**src/rtl/riscv_pkg.sv**
```systemverilog
// Shared types and helpers for the RISC-V core memory path.
package riscv_pkg;

    localparam int XLEN = 32;

    typedef enum logic [1:0] {
        MEM_B = 2'd0,
        MEM_H = 2'd1,
        MEM_W = 2'd2
    } mem_size_t;

    typedef enum logic [1:0] {
        IDLE = 2'd0,
        REQ  = 2'd1,
        RESP = 2'd2
    } mem_state_t;

    // The unused size encoding 3 is treated as a full word.
    function automatic mem_size_t to_size(input logic [1:0] raw);
        case (raw)
            2'd0:    return MEM_B;
            2'd1:    return MEM_H;
            default: return MEM_W;
        endcase
    endfunction

    // Byte enables for a store; H looks only at addr[1], W at neither bit.
    function automatic logic [3:0] store_strb(input mem_size_t size, input logic [1:0] addr_lo);
        case (size)
            MEM_B:   return 4'b0001 << addr_lo;
            MEM_H:   return addr_lo[1] ? 4'b1100 : 4'b0011;
            default: return 4'b1111;
        endcase
    endfunction

endpackage

```
**src/rtl/load_align.sv**
```systemverilog
// Load data lane select and sign/zero extension.
module load_align #(
    parameter int XLEN = riscv_pkg::XLEN
) (
    input  logic [XLEN-1:0]       rdata,
    input  logic [1:0]            addr_lo,
    input  riscv_pkg::mem_size_t  size,
    input  logic                  is_unsigned,
    output logic [XLEN-1:0]       data
);
    import riscv_pkg::*;

    logic [7:0]  byte_sel;
    logic [15:0] half_sel;

    // Pick the addressed byte/half and extend it to XLEN.
    always_comb begin
        byte_sel = rdata[{addr_lo, 3'b000} +: 8];
        half_sel = addr_lo[1] ? rdata[31:16] : rdata[15:0];
        case (size)
            MEM_B:   data = {{(XLEN-8){~is_unsigned & byte_sel[7]}}, byte_sel};
            MEM_H:   data = {{(XLEN-16){~is_unsigned & half_sel[15]}}, half_sel};
            default: data = rdata;
        endcase
    end

endmodule

```
**src/rtl/mem_stage.sv**
```systemverilog
// Memory stage: passes ALU results through in one cycle, runs loads and
// stores over a valid/ready request + valid response data memory port.
// Build option: MEM_MISALIGN_TRAP_EN turns misaligned H/W accesses into a
// one-cycle trap instead of silently aligning them.
//
// state | meaning
// IDLE  | ready for a new instruction; ALU ops complete from here
// REQ   | memory request presented, waiting for dmem_req_ready
// RESP  | request accepted, waiting for dmem_resp_valid
module mem_stage #(
    parameter int XLEN   = riscv_pkg::XLEN,
    parameter int ADDR_W = 32
) (
    input  logic              clk,
    input  logic              rst,
    input  logic              in_valid,
    input  logic [4:0]        rd_addr_in,
    input  logic [XLEN-1:0]   rd_in,
    input  logic              writeback_en_in,
    input  logic              writeback_from_mem_in,
    input  logic              mem_write_in,
    input  logic [1:0]        mem_size_in,
    input  logic              mem_unsigned_in,
    input  logic [XLEN-1:0]   store_data_in,
    output logic              stall,
    output logic              dmem_req_valid,
    input  logic              dmem_req_ready,
    output logic [ADDR_W-1:0] dmem_addr,
    output logic              dmem_we,
    output logic [3:0]        dmem_wstrb,
    output logic [XLEN-1:0]   dmem_wdata,
    input  logic              dmem_resp_valid,
    input  logic [XLEN-1:0]   dmem_rdata,
    output logic              wb_valid,
    output logic [4:0]        wb_rd_addr,
    output logic [XLEN-1:0]   wb_data,
    output logic              wb_en,
    output logic              trap
);
    import riscv_pkg::*;

    mem_state_t state_q, state_d;
    mem_size_t  size_in;
    logic       is_mem;
    logic       misalign;
    logic       accept;

    logic [4:0]        h_rd_addr;
    logic [ADDR_W-1:0] h_addr;
    logic              h_we;
    logic [3:0]        h_wstrb;
    logic [XLEN-1:0]   h_wdata;
    mem_size_t         h_size;
    logic              h_unsigned;
    logic              h_wb_en;
    logic [XLEN-1:0]   store_lanes;
    logic [XLEN-1:0]   load_data;

    assign size_in = to_size(mem_size_in);
    assign is_mem  = writeback_from_mem_in | mem_write_in;

`ifdef MEM_MISALIGN_TRAP_EN
    assign misalign = (size_in == MEM_H && rd_in[0]) ||
                      (size_in == MEM_W && rd_in[1:0] != 2'b00);
`else
    assign misalign = 1'b0;
`endif

    assign accept = (state_q == IDLE) && in_valid && is_mem && !misalign;

    // Next state and combinational handshake outputs.
    always_comb begin
        state_d = state_q;
        stall   = 1'b1;
        case (state_q)
            IDLE: begin
                stall = accept;
                if (accept)
                    state_d = REQ;
            end
            REQ: begin
                if (dmem_req_ready)
                    state_d = RESP;
            end
            RESP: begin
                if (dmem_resp_valid)
                    state_d = IDLE;
            end
            default: state_d = IDLE;
        endcase
    end

    // State register.
    always_ff @(posedge clk) begin
        if (rst)
            state_q <= IDLE;
        else
            state_q <= state_d;
    end

    // Replicate the store byte/half across all lanes.
    always_comb begin
        case (size_in)
            MEM_B:   store_lanes = {(XLEN/8){store_data_in[7:0]}};
            MEM_H:   store_lanes = {(XLEN/16){store_data_in[15:0]}};
            default: store_lanes = store_data_in;
        endcase
    end

    // Capture the memory op so upstream changes cannot disturb the request.
    always_ff @(posedge clk) begin
        if (rst) begin
            h_rd_addr  <= '0;
            h_addr     <= '0;
            h_we       <= 1'b0;
            h_wstrb    <= '0;
            h_wdata    <= '0;
            h_size     <= MEM_B;
            h_unsigned <= 1'b0;
            h_wb_en    <= 1'b0;
        end else if (accept) begin
            h_rd_addr  <= rd_addr_in;
            h_addr     <= rd_in[ADDR_W-1:0];
            h_we       <= mem_write_in;
            h_wstrb    <= mem_write_in ? store_strb(size_in, rd_in[1:0]) : 4'b0000;
            h_wdata    <= mem_write_in ? store_lanes : '0;
            h_size     <= size_in;
            h_unsigned <= mem_unsigned_in;
            h_wb_en    <= writeback_en_in && (rd_addr_in != 5'd0);
        end
    end

    assign dmem_req_valid = (state_q == REQ);
    assign dmem_addr      = {h_addr[ADDR_W-1:2], 2'b00};
    assign dmem_we        = h_we;
    assign dmem_wstrb     = h_wstrb;
    assign dmem_wdata     = h_wdata;

    load_align #(.XLEN(XLEN)) u_load_align (
        .rdata       (dmem_rdata),
        .addr_lo     (h_addr[1:0]),
        .size        (h_size),
        .is_unsigned (h_unsigned),
        .data        (load_data)
    );

    // M/WB register: one-cycle pulse of wb_valid per completed instruction.
    always_ff @(posedge clk) begin
        if (rst) begin
            wb_valid   <= 1'b0;
            wb_en      <= 1'b0;
            wb_rd_addr <= '0;
            wb_data    <= '0;
        end else begin
            wb_valid <= 1'b0;
            wb_en    <= 1'b0;
            if (state_q == IDLE && in_valid && (!is_mem || misalign)) begin
                wb_valid   <= 1'b1;
                wb_rd_addr <= rd_addr_in;
                wb_data    <= rd_in;
                wb_en      <= !is_mem && writeback_en_in && (rd_addr_in != 5'd0);
            end else if (state_q == RESP && dmem_resp_valid) begin
                wb_valid   <= 1'b1;
                wb_rd_addr <= h_rd_addr;
                wb_data    <= h_we ? '0 : load_data;
                wb_en      <= !h_we && h_wb_en;
            end
        end
    end

`ifdef MEM_MISALIGN_TRAP_EN
    // Trap pulses alongside the wb_valid of the faulting instruction.
    always_ff @(posedge clk) begin
        if (rst)
            trap <= 1'b0;
        else
            trap <= (state_q == IDLE) && in_valid && is_mem && misalign;
    end
`else
    assign trap = 1'b0;
`endif

endmodule

```
**config.mk**
```make
export PLATFORM = ihp-sg13g2
export DESIGN_NAME = mem_stage
export DESIGN_NICKNAME = d
export VERILOG_FILES = /design/src/rtl/riscv_pkg.sv /design/src/rtl/load_align.sv /design/src/rtl/mem_stage.sv
export SDC_FILE = /design/constraint.sdc
export NUM_CORES = 1
export LEC_CHECK = 0
export BUFFER_PORTS_ARGS = -buffer_cell sg13g2_buf_2
export CAP_MARGIN = 20
export CELL_PAD_IN_SITES_DETAIL_PLACEMENT = 1
export CELL_PAD_IN_SITES_GLOBAL_PLACEMENT = 1
export CORE_UTILIZATION = 36
export CTS_CLUSTER_SIZE = 7
export DETAILED_ROUTE_END_ITERATION = 16
export PLACE_DENSITY = 0.85
export RECOVER_POWER = 100
export SYNTH_ARGS = -nofsm -noshare
export SYNTH_HDL_FRONTEND = slang
export SYNTH_SLANG_ARGS = --single-unit
```
**constraint.sdc**
```tcl
create_clock -name clk -period 1.05 [get_ports clk]
set_input_delay 0.21 -clock clk [delete_from_list [all_inputs] [get_ports clk]]
set_output_delay 0.21 -clock clk [all_outputs]
set_load 0.01 [all_outputs]
```
# After elaboration in Yosys (flattened, before gate mapping)
# Cells that the tools add are included.
dict set report classes {
  bitwise 4
  n_eq_ne 8
  n_mux 22
  n_reduce_logical 17
  shift 2
}
# operator count
set op_table {}
lappend op_table {{32-bit 2-to-1 mux} 4}
lappend op_table {{32-bit one-hot mux with 2 select lines} 2}
lappend op_table {{32-bit by 6-bit variable part select with 8-bit output} 1}
lappend op_table {{16-bit 2-to-1 mux} 1}
lappend op_table {{5-bit 2-to-1 mux} 2}
lappend op_table {{2-bit by 1-bit equality test with 1-bit output, second input constant} 4}
lappend op_table {{1-bit logical AND} 8}
lappend op_table {{2-bit zero test} 4}
lappend op_table {{4-bit 2-to-1 mux} 2}
lappend op_table {{4-bit one-hot mux with 2 select lines} 1}
lappend op_table {{2-bit 2-to-1 mux} 3}
lappend op_table {{2-bit one-hot mux with 3 select lines} 1}
lappend op_table {{1-bit 2-to-1 mux} 5}
lappend op_table {{5-bit nonzero test} 1}
lappend op_table {{2-bit inequality test, second input constant} 2}
lappend op_table {{2-bit one-hot mux with 2 select lines} 1}
lappend op_table {{1-bit by 2-bit << shifter with 4-bit output, first input constant} 1}
lappend op_table {{3-bit AND reduction} 1}
lappend op_table {{1-bit AND} 2}
lappend op_table {{2-bit equality test, second input constant} 1}
lappend op_table {{1-bit zero test} 2}
lappend op_table {{2-bit by 1-bit inequality test with 1-bit output, second input constant} 1}
lappend op_table {{2-bit nonzero test} 1}
lappend op_table {{1-bit NOT} 1}
lappend op_table {{1-bit OR} 1}
dict set report totals {
  register_bits 119
  word_cells 66
}

# Depth between registers and ports, before layout
# Gate-level depths: netlist of run 1.
dict set report depth {
  ltp_word 6
  ltp_mapped 9
  mapped_depth_nobuf 5
}

# By module
# Synthesis of run 1 repeated with hierarchy kept, for this count alone.
dict set report unflattened {
  hier_cells 713
  hier_area_um2 11549.0
}
# mod seq_area_each_um2 cells_each area_per_inst_um2 n_inst
set modules_own_cells {}
lappend modules_own_cells {mem_stage 5829.7 589 10314.0 1}
lappend modules_own_cells {load_align 0.0 124 1235.0 1}

# Least setup slack after synthesis of run 1
# OpenSTA, ideal clock, no wires.
dict set report synth_timing {
  kind {register -> register}
  from {register state_q[1]}
  to {register wb_data[21]}
  period_less_slack_ps 1141
  required_time_ps 922
  slack_ps -91
  stages_incl_launch_ff 10
  t_arrival_ps 1014
  path_cell_list {dfrbpq_1 -> nand3b_1 -> buf_4 -> or2_1 -> buf_4 -> or2_1 -> a21o_1 -> buf_4 -> buf_8 -> a21oi_2}
}
dict set report synth_between {
  elab_chain_cells 4
}
# item line
set synth_lines {}
lappend synth_lines {{start: declaration} mem_stage.sv:42} ;# mem_state_t state_q, state_d;
lappend synth_lines {{start signal: assignment} mem_stage.sv:98} ;# state_q <= state_d;
lappend synth_lines {{2-bit zero test} mem_stage.sv:157} ;# if (state_q == IDLE && in_valid && (!is_mem || misalign)) begin
lappend synth_lines {{1-bit logical AND (2 in series)} mem_stage.sv:157}
lappend synth_lines {{32-bit 2-to-1 mux / 2-bit nonzero test (equally long branches)} --}
lappend synth_lines {{end signal: assignment} mem_stage.sv:160} ;# wb_data <= rd_in;
lappend synth_lines {{end signal: assignment} mem_stage.sv:165} ;# wb_data <= h_we ? '0 : load_data;
lappend synth_lines {{end: declaration} mem_stage.sv:36} ;# output logic [XLEN-1:0] wb_data,
# Several ways; a longest one is shown, not always the timed one.
# A chain may end at the register's enable or synchronous reset.

# Final worst setup path of run 1
dict set report layout_timing {
  from {register state_q[0]}
  to {output port stall}
}
dict set report layout_between {
  elab_chain_cells 4
}
# item line
set layout_lines {}
lappend layout_lines {{2-bit zero test *} {mem_stage.sv:69, mem_stage.sv:75}}
lappend layout_lines {{1-bit logical AND (2 in series)} mem_stage.sv:69} ;# assign accept = (state_q == IDLE) && in_valid && is_mem && !misalign;
lappend layout_lines {{1-bit 2-to-1 mux *} mem_stage.sv:75} ;# case (state_q)
lappend layout_lines {{end: declaration} mem_stage.sv:25} ;# output logic stall,
# Every way passes the cells marked *; elsewhere a longest branch is shown, timed or not.

==> load_flow_metrics.sql, run 1 <==
INSERT INTO impl_metrics (metric_group, metric, value, unit) VALUES
('clock_tree', 'worstSkewPairLatency', '0.37', 'ns'),
('worst_setup_path', 'timing.critical_path.from_type', 'flip-flop', ''),
('detailed_routing', 'via_per_inst', '5.92', ''),
('timing', 'drv_slew', '0', ''),
('detailed_routing', 'drtPass1Iterations', '5', ''),
('detailed_routing', 'drc', '0', ''),
('worst_setup_path', 'cell_by_cell_listing_of_the_critical_path', 'buf_8, nor2_2, nand2_2, or2_2, buf_8, nand2_2, buf_8', ''),
('timing', 'timing_worst_slew_pin_value', '0.255', 'ns'),
('timing', 'timing.final.ws_setup', '-0.298', 'ns'),
('timing', 'final_worst_path_period_need', '1.35', 'ns'),
('finish', 'final_common_cell', 'sg13g2_buf_1', ''),
('logic_synthesis', 'synth_cells', '701', ''),
('clock_tree', 'clk_pin_slew_worst_paths', '0.03', 'ns'),
('global_route', 'grtUsageTotal', '11.1', '%'),
('floorplan', 'floorplan.core_area', '30700', 'µm²'),
('logic_synthesis', 'yosysWarningCount', '1', ''),
('run_status', 'violations', 'fanout limit, setup timing', ''),
('floorplan', 'floorplan.tapcells', '0', ''),
('timing', 'number_of_max_fanout_violations_in_the_final_report', '1', ''),
('detailed_routing', 'ant_nets', '0', ''),
('logic_synthesis', 'postSynthAreaPerCell', '16.1', 'µm²'),
('floorplan', 'die_h', '212', 'µm'),
('timing', 'final-setup-viol-count', '120', ''),
('run_status', 'run_status', 'complete, but fails checks', ''),
('placed_design', 'dp_cells', '1076', ''),
('logic_synthesis', 'synth_mux_area_share', '3.54', '%'),
('worst_setup_path', 'timing.critical_path.from', 'state_q[0]', ''),
('hold_path', 'min_path_cells', '3', ''),
('floorplan', 'top_level_ports', '223', ''),
('detailed_routing', 'drt_iter0_drc', '481', ''),
('floorplan', 'rows', '46', ''),
('floorplan', 'chipWidth', '212', 'µm'),
('detailed_routing', 'wl_metal3', '16000', 'µm'),
('power', 'finalPower', '14.7', 'mW'),
('finish', 'layout_common_cells', '168 x sg13g2_buf_1, 134 x sg13g2_buf_2, 119 x sg13g2_tiehi', ''),
('worst_setup_path', 'critical_path.endpoint_type', 'primary output', ''),
('finish', 'postLayoutCoreUtil', '58.1', '%'),
('worst_setup_path', 'critical_path.reg2reg.startpoint', 'state_q[0]', ''),
('clock_tree', 'cts_made_buffers', '49', ''),
('placed_design', 'io_buffers', '219', ''),
('worst_setup_path', 'worst_path_most_repeated_cell', 'sg13g2_buf_8', ''),
('clock_tree', 'clockRootBuffer', 'sg13g2_buf_8', ''),
('timing', 'final.setup.tns', '-17.24', 'ns'),
('power', 'ir_drop_worst_vdd', '28.1', 'mV'),
('placed_design', 'place.detailed.hpwl', '27400', 'µm'),
('worst_setup_path', 'crit_fanout', '2', ''),
('finish', 'final_cell_count_no_fill', '1160', ''),
('clock_tree', 'number_of_clock_sinks_seen_by_cts', '119', ''),
('detailed_routing', 'detailroute.via_count', '6868', ''),
('logic_synthesis', 'synthSimpleGateAreaFrac', '17.2', '%'),
('power', 'powerDensity', '825', 'nW/µm²'),
('logic_synthesis', 'synth.distinct_cells', '29', ''),
('worst_setup_path', 'cp_data_arrival_time', '1.14', 'ns'),
('finish', 'synthToLayoutAreaGrowth', '57.9', '%'),
('logic_synthesis', 'post_synthesis_sequential_element_count', '119', ''),
('timing', 'final.setup_skew', '0.0105', 'ns'),
('logic_synthesis', 'synth_compound_gate_area_share', '20.1', '%'),
('clock_tree', 'cts_tree', 'done', ''),
('global_route', 'antenna_violations_before_repair', '0', ''),
('worst_setup_path', 'cell_type_group_with_the_largest_total_delay_on_the_critical_path', 'simple AND/OR/NAND/NOR gates', ''),
('hold_path', 'worst_hold_startpoint', 'rd_in[25]', ''),
('timing', 'final_hold_vio_count', '0', ''),
('timing', 'grt_setup_unrepaired', 'true', ''),
('floorplan', 'die_area', '45000', 'µm²'),
('detailed_routing', 'route.final.wire_length', '39000', 'µm'),
('finish', 'antennaDiodeCount', '0', ''),
('detailed_routing', 'metal2_length', '21200', 'µm'),
('detailed_routing', 'wl_per_cell', '33.7', 'µm'),
('worst_setup_path', 'cp_max_delay_cell', 'sg13g2_dfrbpq_2', ''),
('hold_path', 'worst_hold_path.endpoint', 'h_addr[25]', ''),
('worst_setup_path', 'crit-reg2reg-capture', 'wb_data[15]', '');
[kinds of logic (layout without fill, tap and decap cells)]
logic type             Yosys count  count (layout)
other                            2             122
buffers and inverters          104             443
DFF                            119             119
and+or+nand+nor                241             241
AOI/OAI and AO/OA              213             213
muxes                           22              22
[report_power, final]
group	internal, mW	switching [mW]	total (mW)
combinational	0.864	0.892	1.76
sequential	6.44	0.0873	6.53
clock	4.54	1.89	6.43
total	11.8	2.87	14.7
[stage by stage]
step / worst slack [ns] / hold slack [ns] / cell area [µm²]
6_report: -0.298 / 0.0278 / 17800
5_1_grt: -0.382 / 0.00180 / 17800
3_3_place_gp: -0.190 / 0.284 / 14900
4_1_cts: -0.285 / 0.00180 / 17600
2_1_floorplan: -0.0711 / 0.265 / 12200
3_5_place_dp: -0.233 / 0.289 / 14900
[how the worst max path moves through the flow]
stage,slack [ns],depth (start not counted),endpoint
after detailed placement,-0.23,8,wb_data[15]
final,-0.30,7,stall
after global routing,-0.38,9,wb_data[15]
after floorplan,-0.07,9,wb_data[21]
after global placement,-0.19,8,wb_data[8]
after CTS,-0.28,7,stall
[cells in the mapped netlist (all sizes together)]
library cell | number | area, µm²
buf | 94 | 782
and2 | 34 | 308
dfrbpq | 119 | 5830
or2 | 6 | 54.4
nor2b | 14 | 131
tielo | 1 | 7.26
o21ai | 16 | 145
tiehi | 1 | 7.26
inv | 10 | 54.4
nor2 | 56 | 410
a22oi | 51 | 553
nand3b | 1 | 12.7
a221oi | 24 | 348
and3 | 9 | 114
nor3 | 8 | 79.8
a21o | 16 | 203
mux2 | 22 | 399
nor4 | 1 | 10.9
a21oi | 106 | 1020
nand2b | 1 | 9.07
nand2 | 106 | 769
nand3 | 5 | 45.4
[final cells by class]
class / instances / share of cell area [%]
multi-input combinational: 476 / 28.2
clock inverter: 9 / 0.275
inverter: 10 / 0.305
clock buffer: 49 / 8.44
tie: 122 / 4.97
sequential: 119 / 32.7
timing repair buffer: 375 / 25.1
[routing by layer]
layer	share of wire, %	vias up	GRT usage (%)
Metal1	-	3310	-
Metal2	54	3294	29.9
Metal3	41	264	16.0
Metal4	4.7	0	0.0197
Metal5	0	-	0
[tightest hold or removal path, cell delays in order]
cell and delay, ns:
sg13g2_buf_2 0.07, sg13g2_nand2_2 0.03, sg13g2_a21oi_2 0.05
[registers in the layout, indices dropped and copies added, names as in the netlist]
signal      cells
h_unsigned      1
h_size          2
h_wb_en         1
h_rd_addr       5
dmem_we         1
wb_valid        1
h_addr         32
state_q         2
wb_en           1
wb_data        32
dmem_wdata     32
wb_rd_addr      5
dmem_wstrb      4
[repair_timing]
action                     in CTS  in global routing
setup buffers                  45                  9
hold buffers                    1                  2
resized for setup             136                 42
hold endpoints to repair        1                  2
pin swaps                      81                 15
setup endpoints to repair     112                120
Note: power is estimated with default switching activity, not from simulation.
==> run 2: changes to the inputs <==
--- a/config.mk
+++ b/config.mk
@@ -12,6 +12,7 @@
 export CORE_UTILIZATION = 36
 export CTS_CLUSTER_SIZE = 7
 export DETAILED_ROUTE_END_ITERATION = 16
+export HOLD_SLACK_MARGIN = 0.06
 export PLACE_DENSITY = 0.85
 export RECOVER_POWER = 100
 export SYNTH_ARGS = -nofsm -noshare
==> load_flow_metrics.sql, run 2 (synthesis gave the netlist of run 1 again) <==
INSERT INTO impl_metrics (metric_group, metric, value, unit) VALUES
('run_status', 'run_status', 'complete, but fails checks', ''),
('run_status', 'violations', 'fanout limit, setup timing', ''),
('detailed_routing', 'detailroute.via_count', '7463', ''),
('detailed_routing', 'drc', '0', ''),
('power', 'p_clk_share', '43.1', '%'),
('detailed_routing', 'wl_per_cell', '37.4', 'µm'),
('timing', 'final.setup.tns', '-22.63', 'ns'),
('timing', 'drv_slew', '0', ''),
('finish', 'final_design_area_no_fill', '19200', 'µm²'),
('floorplan', 'chipWidth', '212', 'µm'),
('power', 'powerDensity', '788', 'nW/µm²'),
('worst_setup_path', 'critical_path.max_stage_delay', '0.18', 'ns'),
('floorplan', 'die_area', '45000', 'µm²'),
('timing', 'timing.final.ws_setup', '-0.391', 'ns'),
('timing', 'number_of_max_fanout_violations_in_the_final_report', '1', ''),
('power', 'share_comb_of_total_power', '13.7', '%'),
('placed_design', 'gp_routability_congestion', '0.605', ''),
('floorplan', 'die_h', '212', 'µm'),
('finish', 'antennaDiodeCount', '0', ''),
('global_route', 'vias_in_the_first_global_route', '7455', ''),
('floorplan', 'floorplan.tapcells', '0', ''),
('global_route', 'largest_net_degree_at_the_start_of_global_routing', '17', ''),
('timing', 'final_hold_vio_count', '0', ''),
('clock_tree', 'clk_pin_slew_worst_paths', '0.02', 'ns'),
('global_route', 'antenna_violations_before_repair', '0', ''),
('worst_setup_path', 'critical_path.endpoint_type', 'flip-flop', ''),
('clock_tree', 'htree_levels', '5', ''),
('global_route', 'grt-ovfl-total', '0', ''),
('timing', 'slew-limit-headroom', '88.7', '%'),
('power', 'ir_drop_worst_vdd', '13.6', 'mV'),
('clock_tree', 'number_of_clock_sinks_seen_by_cts', '119', ''),
('timing', 'grt_setup_unrepaired', 'true', ''),
('power', 'cellInternalPower', '12.0', 'mW'),
('finish', 'design.final.nets', '1314', ''),
('power', 'sequentialPowerShare', '43.2', '%'),
('clock_tree', 'clockRootBuffer', 'sg13g2_buf_8', ''),
('worst_setup_path', 'worst_path_most_repeated_cell', 'sg13g2_buf_2', ''),
('timing', 'timing_worst_slew_pin_value', '0.282', 'ns'),
('finish', 'layout_common_cells', '167 x sg13g2_buf_1, 131 x sg13g2_buf_2, 119 x sg13g2_tiehi', ''),
('power', 'netSwitchingFraction', '20.4', '%'),
('timing', 'final-setup-viol-count', '120', ''),
('worst_setup_path', 'critPathKind', 'reg2reg', ''),
('hold_path', 'min_path_type', 'in2reg', ''),
('timing', 'final_worst_path_period_need', '1.44', 'ns'),
('worst_setup_path', 'cp_data_arrival_time', '1.68', 'ns'),
('worst_setup_path', 'crit_fanout', '6', ''),
('worst_setup_path', 'required', '1.29', 'ns'),
('floorplan', 'floorplan.core_area', '30700', 'µm²'),
('finish', 'seqCellArea', '5830', 'µm²'),
('timing', 'post-route-period-util', '137', '%'),
('timing', 'finalHoldWorstSlack', '0.0806', 'ns'),
('worst_setup_path', 'cell_by_cell_listing_of_the_critical_path', 'buf_2, nor2_2, buf_2, nand3_1, and2_2, buf_16, buf_1, buf_8, a221oi_1, a21oi_2', ''),
('power', 'total_switching_power', '3.09', 'mW'),
('worst_setup_path', 'cp_max_delay_cell', 'sg13g2_dfrbpq_2', ''),
('global_route', 'grt_first_pass_wirelength', '61100', 'µm'),
('finish', 'synthToLayoutAreaGrowth', '70.0', '%'),
('finish', 'postLayoutCoreUtil', '62.5', '%'),
('detailed_routing', 'ant_nets', '0', ''),
('detailed_routing', 'via_per_inst', '6.17', ''),
('clock_tree', 'cts_tree', 'done', ''),
('placed_design', 'io_buffers', '219', ''),
('detailed_routing', 'drt_iter0_drc', '626', ''),
('detailed_routing', 'drtPass1Iterations', '5', ''),
('placed_design', 'placedInstanceArea', '14900', 'µm²'),
('floorplan', 'start_util', '36.8', '%'),
('finish', 'final_common_cell', 'sg13g2_buf_1', ''),
('global_route', 'grtUsageTotal', '12.3', '%'),
('worst_setup_path', 'timing.critical_path.from_type', 'flip-flop', ''),
('finish', 'post_route_cells_drive_above_1_share', '33.8', '%'),
('power', 'cellLeakagePower', '768', 'nW'),
('detailed_routing', 'route.final.wire_length', '45200', 'µm'),
('timing', 'fmax_achieved', '0.694', 'GHz'),
('finish', 'multi_input_combinational_cell_area', '5220', 'µm²'),
('clock_tree', 'worstSkewPairLatency', '0.38', 'ns'),
('floorplan', 'rows', '46', ''),
('clock_tree', 'cts.path.max_buffers', '3', ''),
('placed_design', 'place.detailed.hpwl', '27400', 'µm'),
('timing', 'final.setup_skew', '0.0123', 'ns'),
('flow_run', 'max_cap_viols', '0', ''),
('power', 'finalPower', '15.1', 'mW'),
('clock_tree', 'cts_made_buffers', '49', ''),
('floorplan', 'top_level_ports', '223', ''),
('finish', 'layout.filler_cells', '1986', '');
[run 2: changes by cell type in the layout (fill, tap and decap cells not counted), sizes merged]
cell	previous run	this run
dlygate4sd3	3	47
buf	421	426
[run 2: area by class of cell]
cell class              instances  share of cell area, %
clock buffers                  49                   7.83
clock inverters                 9                  0.255
inverters                      10                  0.284
multi-input cells             476                   27.2
flip-flops and latches        119                   30.4
tie cells                     122                   4.61
repair buffers                424                   29.5
[run 2: worst paths after layout]
kind / depth (start not counted) / startpoint / slack [ns] / to
worst min-delay path: 3 / store_data_in[3] / 0.08 / dmem_wdata[3]
worst max-delay path: 10 / state_q[1] / -0.39 / wb_data[30]
worst max register to register: 10 / state_q[1] / -0.39 / wb_data[30]
worst min register to register: 2 / h_addr[21] / 0.30 / h_addr[21]
[run 2: per-layer routing]
layer   vias to the layer above  GRT usage, %  wire length, µm
Metal1                     3396             -                -
Metal4                        9         0.826             3210
Metal3                      380          17.0            17500
Metal2                     3678          33.4            24400
Metal5                        -             0               35
[run 2: critical path, delay by kind of cell, from the launching register on]
kind / cells / cell delay, ns
buf+inv: 5 / 0.45
simple gates: 3 / 0.38
compound gates: 2 / 0.29
flops: 1 / 0.18
[run 2: through the flow]
step                      instances  setup slack [ns]
final                          1209            -0.391
after global routing           1209            -0.414
after CTS                      1200            -0.285
after detailed placement       1076            -0.233
after global placement         1074            -0.190
after floorplan                 821           -0.0711
[run 2: repair_timing]
item                                    4_1_cts  5_1_grt
setup buffers                                45       20
endpoints found under the hold margin        57        0
pin swaps                                    81       75
endpoints found under the setup margin      112      120
gates resized for setup                     136      125
hold buffers                                 47        0
[run 2: power by group through the flow]
stage | clock network, mW | registers (mW) | logic (mW)
3_3_place_gp | 0 | 6.56 | 1.32
6_report | 6.52 | 6.54 | 2.07
5_1_grt | 6.82 | 6.55 | 2.19
2_1_floorplan | 0 | 6.57 | 0.607
4_1_cts | 6.43 | 6.52 | 1.74
3_5_place_dp | 0 | 6.57 | 1.35
==> run 3: changes to the inputs <==
--- a/config.mk
+++ b/config.mk
@@ -5,7 +5,7 @@
 export SDC_FILE = /design/constraint.sdc
 export NUM_CORES = 1
 export LEC_CHECK = 0
-export BUFFER_PORTS_ARGS = -buffer_cell sg13g2_buf_2
+export BUFFER_PORTS_ARGS = -buffer_cell sg13g2_buf_4
 export CAP_MARGIN = 20
 export CELL_PAD_IN_SITES_DETAIL_PLACEMENT = 1
 export CELL_PAD_IN_SITES_GLOBAL_PLACEMENT = 1
==> load_flow_metrics.sql, run 3 (synthesis gave the netlist of run 1 again) <==
INSERT INTO impl_metrics (metric_group, metric, value, unit) VALUES
('power', 'powerDensity', '773', 'nW/µm²'),
('placed_design', 'place.detailed.hpwl', '28600', 'µm'),
('floorplan', 'chipWidth', '212', 'µm'),
('detailed_routing', 'detailroute.via_count', '7601', ''),
('floorplan', 'floorplan.tapcells', '0', ''),
('timing', 'final_hold_vio_count', '0', ''),
('timing', 'post-route-period-util', '133', '%'),
('timing', 'final.setup_skew', '0.00970', 'ns'),
('floorplan', 'rows', '46', ''),
('floorplan', 'die_h', '212', 'µm'),
('power', 'share_comb_of_total_power', '13.9', '%'),
('placed_design', 'dp_slack', '-0.167', 'ns'),
('power', 'total_switching_power', '3.19', 'mW'),
('clock_tree', 'clk_pin_slew_worst_paths', '0.03', 'ns'),
('clock_tree', 'cts.path.max_buffers', '3', ''),
('global_route', 'vias_in_the_first_global_route', '7499', ''),
('timing', 'grt_setup_unrepaired', 'true', ''),
('timing', 'slew-limit-headroom', '88.8', '%'),
('clock_tree', 'number_of_clock_sinks_seen_by_cts', '119', ''),
('finish', 'layout_common_cells', '140 x sg13g2_buf_1, 121 x sg13g2_buf_4, 119 x sg13g2_tiehi', ''),
('global_route', 'antenna_violations_before_repair', '0', ''),
('clock_tree', 'htree_levels', '5', ''),
('worst_setup_path', 'cp_data_arrival_time', '1.65', 'ns'),
('run_status', 'violations', 'fanout limit, setup timing', ''),
('hold_path', 'min_path_type', 'in2reg', ''),
('finish', 'post_route_cells_drive_above_1_share', '33.7', '%'),
('finish', 'synthToLayoutAreaGrowth', '74.9', '%'),
('timing', 'timing_worst_slew_pin_value', '0.280', 'ns'),
('finish', 'final_common_cell', 'sg13g2_buf_1', ''),
('detailed_routing', 'wl_metal4', '3900', 'µm'),
('global_route', 'grt-ovfl-total', '0', ''),
('power', 'cellInternalPower', '12.1', 'mW'),
('timing', 'final.setup.tns', '-17.33', 'ns'),
('timing', 'final-setup-viol-count', '119', ''),
('timing', 'drv_slew', '0', ''),
('run_status', 'run_status', 'complete, but fails checks', ''),
('finish', 'final_cell_count_no_fill', '1214', ''),
('placed_design', 'dp_cells', '1073', ''),
('clock_tree', 'worstSkewPairLatency', '0.37', 'ns'),
('finish', 'antennaDiodeCount', '0', ''),
('clock_tree', 'cts_tree', 'done', ''),
('finish', 'design.final.nets', '1319', ''),
('timing', 'fmax_achieved', '0.713', 'GHz'),
('worst_setup_path', 'timing.critical_path.from_type', 'flip-flop', ''),
('detailed_routing', 'drtPass1Iterations', '5', ''),
('placed_design', 'gp_routability_congestion', '0.602', ''),
('floorplan', 'die_area', '45000', 'µm²'),
('detailed_routing', 'via_per_inst', '6.26', ''),
('worst_setup_path', 'critPathKind', 'reg2reg', ''),
('detailed_routing', 'route.final.wire_length', '48600', 'µm'),
('finish', 'final_design_area_no_fill', '19700', 'µm²'),
('floorplan', 'start_util', '36.8', '%'),
('detailed_routing', 'ant_nets', '0', ''),
('power', 'p_clk_share', '43.3', '%'),
('detailed_routing', 'wl_per_cell', '40.0', 'µm'),
('detailed_routing', 'drc', '0', ''),
('worst_setup_path', 'critical_path.endpoint_type', 'flip-flop', ''),
('clock_tree', 'cts_made_buffers', '49', ''),
('placed_design', 'io_buffers', '219', ''),
('flow_run', 'max_cap_viols', '0', ''),
('power', 'sequentialPowerShare', '42.8', '%'),
('power', 'cellLeakagePower', '748', 'nW'),
('power', 'netSwitchingFraction', '20.9', '%'),
('timing', 'final_worst_path_period_need', '1.40', 'ns'),
('power', 'ir_drop_worst_vdd', '29.7', 'mV'),
('global_route', 'largest_net_degree_at_the_start_of_global_routing', '17', ''),
('finish', 'layout.filler_cells', '1908', ''),
('floorplan', 'floorplan.core_area', '30700', 'µm²'),
('clock_tree', 'clockRootBuffer', 'sg13g2_buf_8', ''),
('timing', 'number_of_max_fanout_violations_in_the_final_report', '1', ''),
('global_route', 'grt_first_pass_wirelength', '60600', 'µm'),
('detailed_routing', 'metal2_length', '26400', 'µm'),
('placed_design', 'placedInstanceArea', '16100', 'µm²'),
('worst_setup_path', 'crit_fanout', '7', ''),
('floorplan', 'top_level_ports', '223', ''),
('timing', 'finalHoldWorstSlack', '0.0884', 'ns'),
('finish', 'postLayoutCoreUtil', '64.3', '%'),
('detailed_routing', 'wl_metal3', '18200', 'µm'),
('power', 'finalPower', '15.3', 'mW'),
('timing', 'timing.final.ws_setup', '-0.352', 'ns'),
('global_route', 'grtUsageTotal', '12.2', '%'),
('detailed_routing', 'drt_iter0_drc', '674', ''),
('worst_setup_path', 'required', '1.29', 'ns');
## run 3: cell count changes in the layout (fill, tap and decap cells not counted), moves of 14 or more
| cell | before | now |
|---|---|---|
| sg13g2_buf_1 | 167 | 140 |
| sg13g2_buf_16 | 48 | 34 |
| sg13g2_buf_2 | 131 | 21 |
| sg13g2_buf_4 | 8 | 121 |
| sg13g2_buf_8 | 72 | 88 |
| sg13g2_dlygate4sd1_1 | 0 | 25 |
## run 3: timing repair
| action | 4_1_cts | 5_1_grt |
|---|---|---|
| setup endpoints to repair | 63 | 119 |
| setup buffers | 25 | 19 |
| hold buffers | 48 | 1 |
| pin swaps | 26 | 91 |
| endpoints found under the hold margin | 58 | 1 |
| resized for setup | 52 | 183 |
## run 3: layer usage
| layer | part of all wire (%) | GRT usage, % |
|---|---|---|
| Metal5 | 0.035 | 0 |
| Metal4 | 8.0 | 0.698 |
| Metal3 | 37 | 16.9 |
| Metal2 | 54 | 33.1 |
## run 3: critical path, stage by stage, from the launching register on
cell and delay (ns):
sg13g2_dfrbpq_2 0.19, sg13g2_nor2_2 0.11, sg13g2_buf_2 0.11, sg13g2_buf_8 0.07
sg13g2_nand3_1 0.09, sg13g2_and2_2 0.13, sg13g2_buf_8 0.10, sg13g2_buf_16 0.08
sg13g2_buf_8 0.07, sg13g2_a221oi_1 0.21, sg13g2_a21oi_1 0.12
## run 3: area by class of cell
class	instances	area (µm²)	area share (%)
inverter	10	54.4	0.276
sequential	119	5840	29.5
timing repair buffer	429	6240	31.6
multi-input combinational	476	5180	26.2
clock inverter	9	49.0	0.248
clock buffer	49	1500	7.62
tie	122	885	4.48
## run 3: power by group through the flow
stage / clock network (mW) / registers (mW) / logic (mW)
after floorplan: 0 / 6.57 / 0.607
after global placement: 0 / 6.57 / 1.49
after detailed placement: 0 / 6.58 / 1.52
after CTS: 6.46 / 6.53 / 1.76
after global routing: 6.86 / 6.56 / 2.24
final: 6.61 / 6.54 / 2.13
## run 3: worst paths after layout
kind                            slack [ns]           to  cells after the start            start
worst max-delay path                 -0.35  wb_data[12]                     10       state_q[1]
worst min-delay path                  0.09   state_q[1]                      4  dmem_resp_valid
worst max register to register       -0.35  wb_data[12]                     10       state_q[1]
worst min register to register        0.29   h_addr[20]                      2       h_addr[20]
